### config.mk
export PLATFORM = asap7
export DESIGN_NAME = ifid_hazard_stage_flat
export DESIGN_NICKNAME = d
export VERILOG_FILES = /design/src/rtl/ifid_hazard_stage_pkg.sv /design/src/rtl/ifid_hazard_stage_if.sv /design/src/rtl/ifid_hazard_stage_hazard_detect.sv /design/src/rtl/ifid_hazard_stage.sv /design/src/flat_wrapper.sv
export SDC_FILE = /design/constraint.sdc
export NUM_CORES = 1
export LEC_CHECK = 0
export BUFFER_PORTS_ARGS = -buffer_cell BUFx4_ASAP7_75t_R
export CAP_MARGIN = 40
export CORE_UTILIZATION = 30
export CORNER = WC
export CTS_CLUSTER_SIZE = 10
export DETAILED_ROUTE_END_ITERATION = 12
export PLACE_DENSITY = 0.55
export SYNTH_ARGS = -nofsm -noshare
export SYNTH_HDL_FRONTEND = slang
export SYNTH_SLANG_ARGS = --single-unit
### constraint.sdc
# times in ps, capacitances in fF
create_clock -name clock -period 690 [get_ports clock]
set_input_delay 103.5 -clock clock [delete_from_list [all_inputs] [get_ports clock]]
set_output_delay 103.5 -clock clock [all_outputs]
set_load 1 [all_outputs]
### src/rtl/ifid_hazard_stage_pkg.sv
`default_nettype none
// ============================================================================
// Package     : mips_pkg
// Description : Shared MIPS32 decode constants for the IF/ID hazard stage.
//               Provides opcode values, the NOP encoding and the bit positions
//               of the op/rs/rt instruction fields.
// Revision    : 1.0  initial release
// ============================================================================
package mips_pkg;

  localparam logic [5:0] OP_RTYPE = 6'd0;
  localparam logic [5:0] OP_J     = 6'd2;
  localparam logic [5:0] OP_JAL   = 6'd3;
  localparam logic [5:0] OP_BEQ   = 6'd4;
  localparam logic [5:0] OP_BNE   = 6'd5;
  localparam logic [5:0] OP_LUI   = 6'd15;
  localparam logic [5:0] OP_LW    = 6'd35;
  localparam logic [5:0] OP_SW    = 6'd43;

  // sll $0,$0,0 -- the canonical all-zero bubble
  localparam logic [31:0] NOP = 32'h0000_0000;

  localparam int OP_MSB = 31;
  localparam int OP_LSB = 26;
  localparam int RS_MSB = 25;
  localparam int RS_LSB = 21;
  localparam int RT_MSB = 20;
  localparam int RT_LSB = 16;

endpackage
`default_nettype wire

### src/rtl/ifid_hazard_stage_if.sv
`default_nettype none
// ============================================================================
// Interface   : ifid_hazard_stage_if
// Description : Bundles the fetch inputs, downstream-stage hazard sources and
//               the decode-side outputs of the IF/ID hazard stage.
//               master : fetch / pipeline side (drives inputs)
//               slave  : the IF/ID stage itself
// Revision    : 1.0  initial release
// ============================================================================
interface ifid_hazard_stage_if #(
  parameter int unsigned CNT_W = 16
);
  // fetch side
  logic [31:0]      iPC;
  logic [31:0]      iIR;
  logic             ivalid;
  logic             iflush;
  // downstream destination info
  logic             idex_mem_read;
  logic             idex_reg_write;
  logic [4:0]       idex_write_addr;
  logic             exmem_mem_read;
  logic [4:0]       exmem_write_addr;
  // decode side
  logic [31:0]      oPC;
  logic [31:0]      oIR;
  logic             ovalid;
  logic             pc_write;
  logic             hazard_detected;
  logic [CNT_W-1:0] stall_count;
  logic [CNT_W-1:0] flush_count;

  modport master (
    output iPC, iIR, ivalid, iflush,
    output idex_mem_read, idex_reg_write, idex_write_addr,
    output exmem_mem_read, exmem_write_addr,
    input  oPC, oIR, ovalid, pc_write, hazard_detected,
    input  stall_count, flush_count
  );

  modport slave (
    input  iPC, iIR, ivalid, iflush,
    input  idex_mem_read, idex_reg_write, idex_write_addr,
    input  exmem_mem_read, exmem_write_addr,
    output oPC, oIR, ovalid, pc_write, hazard_detected,
    output stall_count, flush_count
  );
endinterface
`default_nettype wire

### src/rtl/ifid_hazard_stage_hazard_detect.sv
`default_nettype none
// ============================================================================
// Module      : hazard_detect
// Description : Combinational hazard detection for the instruction held in
//               IF/ID. Flags load-use (H1), branch-on-ALU (H2) and
//               branch-on-load (H3) dependencies.
//   valid            : IF/ID holds a real instruction
//   op, rs, rt       : decoded IF/ID fields
//   idex_*           : ID/EX load/write flags and destination
//   exmem_*          : EX/MEM load flag and destination
//   hazard_detected  : stall request for this cycle
// Revision    : 1.0  initial release
// ============================================================================
module hazard_detect
  import mips_pkg::*;
(
  input  wire logic       valid,
  input  wire logic [5:0] op,
  input  wire logic [4:0] rs,
  input  wire logic [4:0] rt,
  input  wire logic       idex_mem_read,
  input  wire logic       idex_reg_write,
  input  wire logic [4:0] idex_write_addr,
  input  wire logic       exmem_mem_read,
  input  wire logic [4:0] exmem_write_addr,
  output logic            hazard_detected
);

  logic uses_rs;
  logic uses_rt;
  logic is_branch;
  logic idex_hit;
  logic exmem_hit;
  logic h1, h2, h3;

  always_comb begin
    uses_rs   = !((op == OP_J) || (op == OP_JAL) || (op == OP_LUI));
    uses_rt   = (op == OP_RTYPE) || (op == OP_BEQ) || (op == OP_BNE) || (op == OP_SW);
    is_branch = (op == OP_BEQ) || (op == OP_BNE);

    // $0 is hardwired, so a write to it can never create a dependency
    idex_hit  = (idex_write_addr != 5'd0) &&
                ((uses_rs && (rs == idex_write_addr)) ||
                 (uses_rt && (rt == idex_write_addr)));
    exmem_hit = (exmem_write_addr != 5'd0) &&
                ((uses_rs && (rs == exmem_write_addr)) ||
                 (uses_rt && (rt == exmem_write_addr)));

    h1 = idex_mem_read && idex_hit;
    // branches compare in ID, so even ALU results one stage ahead are too late
    h2 = is_branch && idex_reg_write && idex_hit;
    h3 = is_branch && exmem_mem_read && exmem_hit;

    hazard_detected = valid && (h1 || h2 || h3);
  end

endmodule
`default_nettype wire

### src/rtl/ifid_hazard_stage.sv
`default_nettype none
// ============================================================================
// Module      : ifid_hazard_stage
// Description : IF/ID pipeline register with integrated hazard detection,
//               stall/flush control and saturating performance counters.
//   clock, reset : rising-edge clock, asynchronous active-high reset
//   bus (slave)  : fetch inputs, ID/EX + EX/MEM hazard sources, decode outputs
//                  (oPC, oIR, ovalid, pc_write, hazard_detected, counters)
// Revision    : 1.0  initial release
// ============================================================================
module ifid_hazard_stage
  import mips_pkg::*;
#(
  parameter logic [31:0] RESET_PC = 32'h0000_0000,
  parameter int unsigned CNT_W    = 16
) (
  input  wire logic          clock,
  input  wire logic          reset,
  ifid_hazard_stage_if.slave bus
);

  localparam logic [CNT_W-1:0] CNT_MAX = '1;
  localparam logic [CNT_W-1:0] CNT_ONE = {{(CNT_W-1){1'b0}}, 1'b1};

  logic [31:0]      pc_q, pc_d;
  logic [31:0]      ir_q, ir_d;
  logic             valid_q, valid_d;
  logic [CNT_W-1:0] stall_cnt_q, stall_cnt_d;
  logic [CNT_W-1:0] flush_cnt_q, flush_cnt_d;
  logic             hazard;
  logic             eflush;

  hazard_detect u_hazard_detect (
    .valid            (valid_q),
    .op               (ir_q[OP_MSB:OP_LSB]),
    .rs               (ir_q[RS_MSB:RS_LSB]),
    .rt               (ir_q[RT_MSB:RT_LSB]),
    .idex_mem_read    (bus.idex_mem_read),
    .idex_reg_write   (bus.idex_reg_write),
    .idex_write_addr  (bus.idex_write_addr),
    .exmem_mem_read   (bus.exmem_mem_read),
    .exmem_write_addr (bus.exmem_write_addr),
    .hazard_detected  (hazard)
  );

  always_comb begin
    pc_d        = pc_q;
    ir_d        = ir_q;
    valid_d     = valid_q;
    stall_cnt_d = stall_cnt_q;
    flush_cnt_d = flush_cnt_q;

    // a branch resolved on stale operands must not redirect the pipeline
    eflush = bus.iflush && !hazard;

    if (hazard) begin
      // hold IF/ID so the dependent instruction is re-evaluated next cycle
    end else if (eflush || !bus.ivalid) begin
      pc_d    = bus.iPC;
      ir_d    = NOP;
      valid_d = 1'b0;
    end else begin
      pc_d    = bus.iPC;
      ir_d    = bus.iIR;
      valid_d = 1'b1;
    end

    if (hazard && (stall_cnt_q != CNT_MAX)) begin
      stall_cnt_d = stall_cnt_q + CNT_ONE;
    end
    if (eflush && (flush_cnt_q != CNT_MAX)) begin
      flush_cnt_d = flush_cnt_q + CNT_ONE;
    end
  end

  always_ff @(posedge clock or posedge reset) begin
    if (reset) begin
      pc_q        <= RESET_PC;
      ir_q        <= NOP;
      valid_q     <= 1'b0;
      stall_cnt_q <= '0;
      flush_cnt_q <= '0;
    end else begin
      pc_q        <= pc_d;
      ir_q        <= ir_d;
      valid_q     <= valid_d;
      stall_cnt_q <= stall_cnt_d;
      flush_cnt_q <= flush_cnt_d;
    end
  end

  assign bus.oPC             = pc_q;
  assign bus.oIR             = ir_q;
  assign bus.ovalid          = valid_q;
  assign bus.hazard_detected = hazard;
  assign bus.pc_write        = !hazard;
  assign bus.stall_count     = stall_cnt_q;
  assign bus.flush_count     = flush_cnt_q;

endmodule
`default_nettype wire

### src/flat_wrapper.sv
// flat-port wrapper written by rule: the top's interface ports become plain ports
module ifid_hazard_stage_flat import mips_pkg::*;
#(
  parameter logic [31:0] RESET_PC = 32'h0000_0000,
  parameter int unsigned CNT_W    = 16
)
  (clock, reset, bus_iPC, bus_iIR, bus_ivalid, bus_iflush, bus_idex_mem_read, bus_idex_reg_write, bus_idex_write_addr, bus_exmem_mem_read, bus_exmem_write_addr, bus_oPC, bus_oIR, bus_ovalid, bus_pc_write, bus_hazard_detected, bus_stall_count, bus_flush_count);
  ifid_hazard_stage_if #(.CNT_W(CNT_W)) bus_i ();
  input  wire logic clock;
  input  wire logic reset;
  input wire logic [$bits(bus_i.iPC)-1:0] bus_iPC;
  input wire logic [$bits(bus_i.iIR)-1:0] bus_iIR;
  input wire logic [$bits(bus_i.ivalid)-1:0] bus_ivalid;
  input wire logic [$bits(bus_i.iflush)-1:0] bus_iflush;
  input wire logic [$bits(bus_i.idex_mem_read)-1:0] bus_idex_mem_read;
  input wire logic [$bits(bus_i.idex_reg_write)-1:0] bus_idex_reg_write;
  input wire logic [$bits(bus_i.idex_write_addr)-1:0] bus_idex_write_addr;
  input wire logic [$bits(bus_i.exmem_mem_read)-1:0] bus_exmem_mem_read;
  input wire logic [$bits(bus_i.exmem_write_addr)-1:0] bus_exmem_write_addr;
  output wire logic [$bits(bus_i.oPC)-1:0] bus_oPC;
  output wire logic [$bits(bus_i.oIR)-1:0] bus_oIR;
  output wire logic [$bits(bus_i.ovalid)-1:0] bus_ovalid;
  output wire logic [$bits(bus_i.pc_write)-1:0] bus_pc_write;
  output wire logic [$bits(bus_i.hazard_detected)-1:0] bus_hazard_detected;
  output wire logic [$bits(bus_i.stall_count)-1:0] bus_stall_count;
  output wire logic [$bits(bus_i.flush_count)-1:0] bus_flush_count;
  assign bus_i.iPC = bus_iPC;
  assign bus_i.iIR = bus_iIR;
  assign bus_i.ivalid = bus_ivalid;
  assign bus_i.iflush = bus_iflush;
  assign bus_i.idex_mem_read = bus_idex_mem_read;
  assign bus_i.idex_reg_write = bus_idex_reg_write;
  assign bus_i.idex_write_addr = bus_idex_write_addr;
  assign bus_i.exmem_mem_read = bus_exmem_mem_read;
  assign bus_i.exmem_write_addr = bus_exmem_write_addr;
  assign bus_oPC = bus_i.oPC;
  assign bus_oIR = bus_i.oIR;
  assign bus_ovalid = bus_i.ovalid;
  assign bus_pc_write = bus_i.pc_write;
  assign bus_hazard_detected = bus_i.hazard_detected;
  assign bus_stall_count = bus_i.stall_count;
  assign bus_flush_count = bus_i.flush_count;
  ifid_hazard_stage #(.RESET_PC(RESET_PC), .CNT_W(CNT_W)) u_core (.clock(clock), .reset(reset), .bus(bus_i));
endmodule
-- Word level (Yosys, flattened, before mapping)
Cells that the tools add are included.
- register bits: 97
- input bits: 81
- $add $sub $neg: 2
- eq/ne operators: 12
- mux-type cells: 2
- reduce and logical (&&, ||, !) cells: 32
- operators by type and width (operator ; number):
    16-bit by 1-bit adder with 16-bit output (second input constant) ; 2
    32-bit 2-to-1 mux ; 1
    16-bit != test (second input constant) ; 2
    5-bit == test ; 4
    1-bit logical AND ; 15
    6-bit by 2-bit == test with 1-bit output (second input constant) ; 2
    6-bit by 3-bit == test with 1-bit output (second input constant) ; 2
    1-bit logical OR ; 11
    5-bit nonzero test ; 2
    6-bit by 4-bit == test with 1-bit output (second input constant) ; 1
    6-bit == test (second input constant) ; 1
    6-bit zero test ; 1
    1-bit zero test ; 3
    1-bit 2-to-1 mux ; 1

-- Longest topological paths before layout
Gate-level depths: netlist of the first run.
- depth after elaboration: 15
- gate-level depth with buffers: 9
- gate-level depth less buffers: 8

-- Modules after synthesis
From an unflattened synthesis of the first run, not the netlist that was laid out.
- cell total of the unflattened synthesis: 451
- area total of the unflattened synthesis: 68.993 µm²
- modules (own cells, without submodules) (module ; instances ; cells each ; area each (µm²)):
    ifid_hazard_stage ; 1 ; 402 ; 63.088
    hazard_detect ; 1 ; 49 ; 5.905

-- Least setup slack after synthesis of the first run
OpenSTA, ideal clock, no wires.
- kind: reg-to-reg
- from: register u_core.stall_cnt_q[0] (netlist: u_core.bus.stall_count[0])
- to: register u_core.stall_cnt_q[9] (netlist: u_core.bus.stall_count[9])
- library setup time: 37.7 ps
- arrival: 535.0 ps
- data required time: 652.3 ps
- path slack: 117.3 ps
- cell stages (with the launch flop): 9
- buffers on the path: 1
- period minus slack after synthesis: 572.7 ps
- cells stage by stage: DFFASRHQNx1 -> OR5x1 -> OR3x1 -> OR3x1 -> OR4x1 -> NOR3x2 -> BUFx6f -> OR3x1 -> XNOR2x1
- cells in the longest elaborated chain, start to end: 2
- elaborated cells between the ends (all ways): 3
- ends and longest elaborated chain (item ; RTL line ; text):
    from (decl) ; ifid_hazard_stage.sv:28 ; logic [CNT_W-1:0] stall_cnt_q, stall_cnt_d;
    from (signal assigned) ; ifid_hazard_stage.sv:87 ; stall_cnt_q <= stall_cnt_d;
    parallel branches: the longest is 2 deep, another holds 16-bit by 1-bit adder with 16-bit output ; - ;
Parallel ways; which one is timed is not known.
A chain may end at the register's enable or synchronous reset.

-- Worst setup path in the final report of the first run
- from: register u_core.ir_q[17] (netlist: u_core.bus.oIR[17])
- to: output bus_hazard_detected
- cells in the longest elaborated chain, start to end: 8
- elaborated cells between the ends (all ways): 14
- ends and longest elaborated chain (item ; RTL line ; text):
    from (decl) ; ifid_hazard_stage.sv:26 ; logic [31:0] ir_q, ir_d;
    from (signal assigned) ; ifid_hazard_stage.sv:85 ; ir_q <= ir_d;
    5-bit == test ; ifid_hazard_stage_hazard_detect.sv:44 ; (uses_rt && (rt == idex_write_addr)));
    1-bit logical AND ; ifid_hazard_stage_hazard_detect.sv:44 ;
    1-bit logical OR ; ifid_hazard_stage_hazard_detect.sv:43 ; ((uses_rs && (rs == idex_write_addr)) ||
    1-bit logical AND ; ifid_hazard_stage_hazard_detect.sv:42 ; idex_hit = (idex_write_addr != 5'd0) &&
    1-bit logical AND (on tied branches) ; ifid_hazard_stage_hazard_detect.sv:49, ifid_hazard_stage_hazard_detect.sv:51 ;
    1-bit logical OR ; ifid_hazard_stage_hazard_detect.sv:54 ; hazard_detected = valid && (h1 || h2 || h3);
    1-bit logical OR * ; ifid_hazard_stage_hazard_detect.sv:54 ;
    1-bit logical AND * ; ifid_hazard_stage_hazard_detect.sv:54 ;
    to (decl) ; flat_wrapper.sv:24 ; output wire logic [$bits(bus_i.hazard_detected)-1:0] bus_hazard_detected;
Every way passes the cells marked *; elsewhere a longest branch is shown, timed or not.

==> impl_metrics.py, run 1 <==
metrics = {
    "hold_path": {
        "min_path_type": "input pin to flip-flop",
    },
    "power_and_ir_drop": {
        "p_leak_uw": 1.11,
        "ir_drop_mv": 0.943,
        "p_sw_frac": 0.312,
        "power_density_nw_per_um2": 3010,
        "clkPwrFrac": 0.243,
        "switchingPower_uw": 91.2,
        "seqPwrFrac": 0.446,
        "p_int_uw": 200,
        "combinationalPowerShare": 0.311,
    },
    "logic_synthesis": {
        "syn_area_per_cell_um2": 0.154,
        "syn-cell-area_um2": 70.1,
        "yosysSeqAreaShare": 0.525,
        "yosysUniqueCellTypes": 31,
        "syn_inst": 456,
        "yosys_warnings": 1,
        "ys_ff_latch": 97,
    },
    "setup_path": {
        "cpMaxStageDelayCell": "DFFASRHQNx1",
        "arrival_ps": 558,
        "crit_buf_inv": 2,
        "crit_chain": "XOR2x2 > AND3x1 > OA211x2 > OA211x2 > OR2x6 > BUFx16f > BUFx4",
        "critical_path_class": "flip-flop to primary output",
        "end_kind": "primary output",
        "critPathMaxStageDelay_ps": 118,
        "crit_required_ps": 587,
        "cp_max_fo": 68,
        "crit_top_cell": "OA211x2",
        "crit_family": "flip-flops",
        "cp-start-kind": "flip-flop",
    },
    "sta": {
        "fin_crit_ps": 661,
        "worstMarginPinSlew_ps": 172,
        "slew_headroom": 0.464,
        "max_freq_ghz": 1.51,
        "setup_viol": 0,
        "final_hold_viol_count": 0,
        "finalMaxSlewViolations": 0,
        "period_share": 0.958,
        "rsz0062_at_grt": "false",
        "setup_tns_ps": 0,
        "clock-skew-final_ps": 7.22,
    },
    "layout": {
        "fillerInstances": 1142,
        "areaGrowthSynthToFinish_pct": 38.6,
        "antenna_cells": 0,
        "nets": 810,
        "drive_above_1_share": 0.441,
        "fin_cells": 846,
    },
    "floorplan": {
        "die_h_um": 17.3,
        "die_w_um": 17.3,
        "row_count": 56,
        "ioPinCount": 180,
        "die-area_um2": 299,
        "start_util": 0.304,
        "core_area_um2": 230,
    },
    "global_route": {
        "first_global_vias": 5002,
        "grt_usage": 0.0680,
        "grt-ovfl-total": 0,
        "grt_start_max_net_pins": 69,
        "grt_pass1_wl_um": 2590,
    },
    "clock_network": {
        "clock-root-buffer": "BUFx4",
        "htreeDepth": 3,
        "clk_latency_ps": 96,
        "cts.reportedPaths.clkPinSlew_ps": 45,
        "clock_path_buffers": 2,
        "cts_tree": "done",
        "cts_setup_buffers": 0,
        "clock_sinks": 97,
        "holdBufCountCts": 0,
        "cts-buffers-inserted": 9,
    },
    "placement": {
        "gp_congestion": 0.556,
        "numPortBuffers": 179,
        "place_hpwl_um": 1270,
        "dpl.cell_count": 830,
    },
    "drt": {
        "drc": 0,
        "firstDrtPassIters": 4,
        "initialDrtViolationCount": 86,
        "antenna_left": 0,
        "wl_per_cell_um": 1.98,
        "wirelength_um": 1680,
        "via_count": 5160,
        "viasPerCell": 6.10,
    },
    "run": {
        "cap_violations": 0,
    },
    "status": {
        "outcome": "complete, no violations",
    },
}
-- final timing paths --
kind | startpoint | to | slack (ps) | cells after the start
max in group asynchronous | reset | u_core.bus.flush_count[4] | 461 | 3
min reg2reg | u_core.bus.flush_count[15] | u_core.bus.flush_count[15] | 87 | 1
max | u_core.bus.oIR[17] | bus_hazard_detected | 29 | 7
min | bus_iPC[23] | u_core.bus.oPC[23] | 41 | 2
min in group asynchronous | reset | u_core.bus.stall_count[4] | 46 | 2
max reg2reg | u_core.bus.stall_count[1] | u_core.bus.stall_count[11] | 92 | 7
-- layer usage --
| metal | vias to the layer above | routed length (um) | track usage |
|---|---|---|---|
| M7 | - | 0 | 0 |
| M6 | 0 | 0 | 0 |
| M5 | 0 | 100 | 0.0314 |
| M4 | 112 | 166 | 0.0280 |
| M3 | 351 | 774 | 0.126 |
| M2 | 2802 | 635 | 0.152 |
| M1 | 1895 | - | - |
-- through the flow --
stage	util	hold WS [ps]	worst slack, ps	total power [uW]	cell area (um2)
global route	0.422	29.4	3.34	305	97.1
global placement	0.413	85.7	74.1	224	95.0
floorplan	-	82.4	117	181	74.3
finish	0.422	40.5	28.8	292	97.1
detailed placement	0.413	87.5	71.5	224	95.0
CTS	0.421	34.9	8.71	296	97.0
-- power by group through the flow --
stage	registers [uW]	clock network [uW]	logic [uW]
final	130	70.9	90.7
after global routing	132	77.6	95.7
after CTS	130	73.7	91.8
after detailed placement	133	0	91.5
after global placement	133	0	90.8
after floorplan	132	0	49.2
-- cells in the final DEF, fill, tap and decap left out, types with 4 or more instances in the layout --
cell type / Yosys / layout
OR3x1: 15 / 15
TIEHIx1: 1 / 97
AO21x1: 35 / 35
XNOR2x2: 18 / 18
XNOR2x1: 9 / 9
XOR2x2: 20 / 20
OR4x2: 4 / 4
DFFASRHQNx1: 97 / 97
BUFx4: 0 / 187
AND2x2: 35 / 35
AND3x1: 16 / 16
OA21x2: 4 / 4
INVx1: 104 / 103
OR5x1: 5 / 5
AO22x2: 30 / 30
OR4x1: 9 / 9
AND4x1: 12 / 12
-- area by class of cell --
type / count / area (um2) / area share
clock buffers: 11 / 1.17 / 0.0120
clock inverters: 5 / 0.671 / 0.00690
flip-flops and latches: 97 / 36.8 / 0.379
tie cells: 97 / 4.24 / 0.0437
repair buffers: 185 / 19.2 / 0.198
multi-input cells: 233 / 27.1 / 0.279
well taps: 112 / 3.27 / 0.0336
inverters: 106 / 4.71 / 0.0485
-- kinds of logic (layout without fill, tap and decap cells) --
family,count (synthesis),after routing,synth area share
compound gates,78,78,0.129
xor+xnor,47,47,0.109
buf+inv,125,307,0.0878
simple gates,108,108,0.148
flops,97,97,0.525
other cells,1,97,0.000624
-- worst reg2reg max path, stage by stage (launching register included) --
cell         delay (ps)
DFFASRHQNx1         119
OR5x1                86
OR3x1                58
OR3x1                67
OR4x1                93
NOR3x2               57
OR5x1                57
XNOR2x2              35
-- sequential cells by signal (all words and copies together) (netlist names) --
signal                  flops
u_core.bus.flush_count     16
u_core.bus.oIR             32
u_core.bus.oPC             32
u_core.bus.ovalid           1
u_core.bus.stall_count     16
-- synth_stat cells, drive strengths merged --
master     count  share of area
INV          106          0.067
DFFASRHQN     97           0.52
AND2          35          0.044
AO21          35          0.044
AO22          32          0.066
XNOR2         27          0.064
XOR2          20          0.046
BUF           19          0.021
AND3          16          0.020
OR3           16          0.020
OR4           13          0.020
AND4          12          0.017
OR5            5         0.0083
OA21           4         0.0058
NOR2           3         0.0037
OA211          3         0.0050
OAI21          3         0.0050
OR2            3         0.0050
AND5           2         0.0033
NAND2          2         0.0025
AO211          1         0.0033
NOR3           1         0.0042
TIEHI          1        0.00062
-- repair_timing --
action / 4_1_cts / 5_1_grt
resized for setup: 4 / 3
setup endpoints to repair: 2 / 2
pin swaps: 0 / 0
No activity file was read; power rests on OpenSTA's default activity.
==> run 2, diff against run 1 <==
- ABC_AREA: default -> 1
- PLACE_DENSITY: 0.55 -> 0.54
==> run 2 against run 1 <==
Compared with the run above: clock power rose by 10%; global-route usage is 0.36 points lower; sequential share of layout area is 5.0 points lower; largest cell class is now multi-input combinational cells; largest power group unchanged.
==> impl_metrics.py, run 2 <==
metrics = {
    "clock_network": {
        "cts-buffers-inserted": 9,
        "cts-resized-gates": 0,
        "cts_tree": "done",
        "clock_sinks": 97,
        "clk_latency_ps": 101,
        "cts.reportedPaths.clkPinSlew_ps": 54,
        "clock-root-buffer": "BUFx4",
        "htreeDepth": 3,
        "clock_path_buffers": 2,
    },
    "setup_path": {
        "crit_top_cell": "NAND2x1",
        "end_kind": "primary output",
        "cp-start-kind": "flip-flop",
        "r2r_setup_slack_ps": 66,
        "crit_cells": 10,
        "cp_max_fo": 7,
        "r2r_start": "u_core.bus.oIR[30]",
        "crit_buf_inv": 2,
        "critPathMaxStageDelay_ps": 134,
        "r2r_cells": 12,
        "crit_required_ps": 587,
        "crit_family": "simple AND/OR/NAND/NOR gates",
        "crit_path_start": "u_core.bus.oIR[30]",
        "arrival_ps": 553,
        "critical_path_class": "flip-flop to primary output",
        "crit_chain": "NAND2x1 > NOR2x1 > NAND2x1 > NAND2x1 > INVx2 > NOR2x1 > OAI21x1 > NAND2x2 > NAND2x2 > BUFx4",
        "r2r-end": "u_core.bus.oPC[0]",
        "cpMaxStageDelayCell": "DFFASRHQNx1",
    },
    "global_route": {
        "grt_usage": 0.0644,
        "first_global_vias": 5526,
        "grt-ovfl-total": 0,
        "grt_pass1_wl_um": 2960,
        "grt_start_max_net_pins": 60,
    },
    "power_and_ir_drop": {
        "power_density_nw_per_um2": 2920,
        "combinationalPowerShare": 0.368,
        "ir_drop_mv": 0.831,
        "p_leak_uw": 1.20,
        "clkPwrFrac": 0.239,
        "p_int_uw": 203,
        "switchingPower_uw": 122,
        "seqPwrFrac": 0.392,
        "p_sw_frac": 0.373,
    },
    "sta": {
        "setup_slack_ps": 33.9,
        "finalMaxSlewViolations": 0,
        "final_hold_viol_count": 0,
        "max_freq_ghz": 1.52,
        "clock-skew-final_ps": 9.29,
        "rsz0062_at_grt": "false",
        "fin_crit_ps": 656,
        "worstMarginPinSlew_ps": 210,
        "setup_tns_ps": 0,
        "setup_viol": 0,
        "slew_headroom": 0.343,
        "period_share": 0.951,
    },
    "floorplan": {
        "ioPinCount": 180,
        "start_util": 0.304,
        "die-area_um2": 357,
        "core_area_um2": 282,
        "die_w_um": 18.9,
        "die_h_um": 18.9,
        "row_count": 62,
    },
    "hold_path": {
        "min_path_type": "input pin to flip-flop",
        "hold_start": "bus_iIR[14]",
        "hold_end": "u_core.bus.oIR[14]",
        "min_path_cells": 3,
    },
    "logic_synthesis": {
        "syn_area_per_cell_um2": 0.144,
        "synth_most_common_cell": "INVx1",
        "syn-cell-area_um2": 85.7,
        "ys.flop_type": "DFFASRHQNx1",
        "yosysSeqAreaShare": 0.429,
        "yosys.area.top_type": "DFFASRHQNx1",
        "synthTopCellsByArea": "DFFASRHQNx1, XOR2x2, NOR2x1",
        "synth_compound_area_frac": 0.171,
        "synth_top_area_share": 0.429,
        "synth_commonest_cells": "INVx1, DFFASRHQNx1, NOR2x1, OAI21x1, XOR2x2",
        "synthAdderAreaFrac": 0,
        "synth_comb_area_leader": "simple AND/OR/NAND/NOR gates",
        "yosys_warnings": 1,
        "synth-xor-area-share": 0.0917,
        "yosysUniqueCellTypes": 30,
        "ys_async_sr_fraction": 1.00,
        "yosys.area_share.simple": 0.189,
        "syn_inst": 594,
        "ys_ff_latch": 97,
    },
    "placement": {
        "place_hpwl_um": 1440,
        "gp_congestion": 0.510,
        "numPortBuffers": 179,
        "preCtsSetupSlack_ps": 87.3,
    },
    "layout": {
        "antenna_cells": 0,
        "areaGrowthSynthToFinish_pct": 30.5,
        "drive_above_1_share": 0.324,
        "layout_commonest_cell": "BUFx4",
        "nets": 947,
        "final_cell_mix": "BUFx4, INVx1, DFFASRHQNx1, TIEHIx1, NOR2x1",
    },
    "run": {
        "cap_violations": 0,
    },
    "drt": {
        "via_count": 5828,
        "viasPerCell": 5.86,
        "wirelength_um": 1860,
        "initialDrtViolationCount": 103,
        "wl_per_cell_um": 1.87,
        "drc": 0,
        "firstDrtPassIters": 4,
        "antenna_left": 0,
    },
    "status": {
        "outcome": "complete, no violations",
    },
}
## run 2: cell types whose count changed in the layout (fill, tap and decap cells not counted), sizes merged, moves of 28 or more
cell,change
NOR2,+70
OAI21,+44
INV,+38
AO22,-32
NAND2,+32
OAI22,+32
AND2,-28
## run 2: layout make-up
cell class              instances  area [um2]
fillers                      1453         170
multi-input cells             327        38.7
flip-flops and latches         97        36.8
repair buffers                189        19.3
inverters                     145        6.69
tie cells                      97        4.24
well taps                     124        3.62
clock inverters                 7        1.57
clock buffers                   9       0.919
## run 2: kinds of logic after synthesis
| logic type | Yosys count |
|---|---|
| simple gates | 152 |
| compound gates | 126 |
| buf+inv | 169 |
| other cells | 1 |
| xor+xnor | 49 |
| flops | 97 |
## run 2: through the flow
step            util  cells  area [um2]  hold WS (ps)  total power (uW)
2_1_floorplan      -    690        89.9          79.4               213
3_3_place_gp   0.387    977         109          81.7               253
3_5_place_dp   0.387    977         109          82.3               253
4_1_cts        0.395    993         112          28.5               332
5_1_grt        0.396    995         112          22.7               342
6_report       0.396    995         112          30.9               326
## run 2: worst max-delay path by stage
| stage | slack [ps] | endpoint |
|---|---|---|
| after floorplan | 133 | u_core.bus.flush_count[0] |
| after global placement | 99 | u_core.bus.oPC[9] |
| after detailed placement | 87 | u_core.bus.oPC[28] |
| after CTS | 20 | bus_pc_write |
| after global routing | 0.9 | bus_pc_write |
| final | 34 | bus_pc_write |
## run 2: power groups by stage
stage	sequential (uW)	clock (uW)	combinational [uW]
floorplan	129	0	83.4
global placement	132	0	121
detailed placement	132	0	121
CTS	129	82.0	121
global route	129	85.5	127
finish	128	78.1	120
## run 2: worst register-to-register path: stages, from the launching register on
cell	delay, ps
DFFASRHQNx1	134
NAND2x1	55
NOR2x1	27
NAND2x1	29
NAND2x1	27
INVx2	16
NOR2x1	18
OAI21x1	27
NAND2x2	26
NAND2x2	40
BUFx5	98
NOR2x1	83
AO21x1	39
## run 2: repair_timing
item / in CTS / in global routing
hold buffers: 0 / 0
setup buffers: 0 / 2
endpoints found under the setup margin: 0 / 2
## run 2: metal layers
layer,wire [um],part of all wire,GRT usage,vias up
M1,-,-,-,2258
M2,815,0.44,0.157,3192
M3,829,0.45,0.118,272
M4,119,0.064,0.0201,106
M5,92,0.050,0.0225,0
M6,0,0,0,0
M7,0,0,0,-
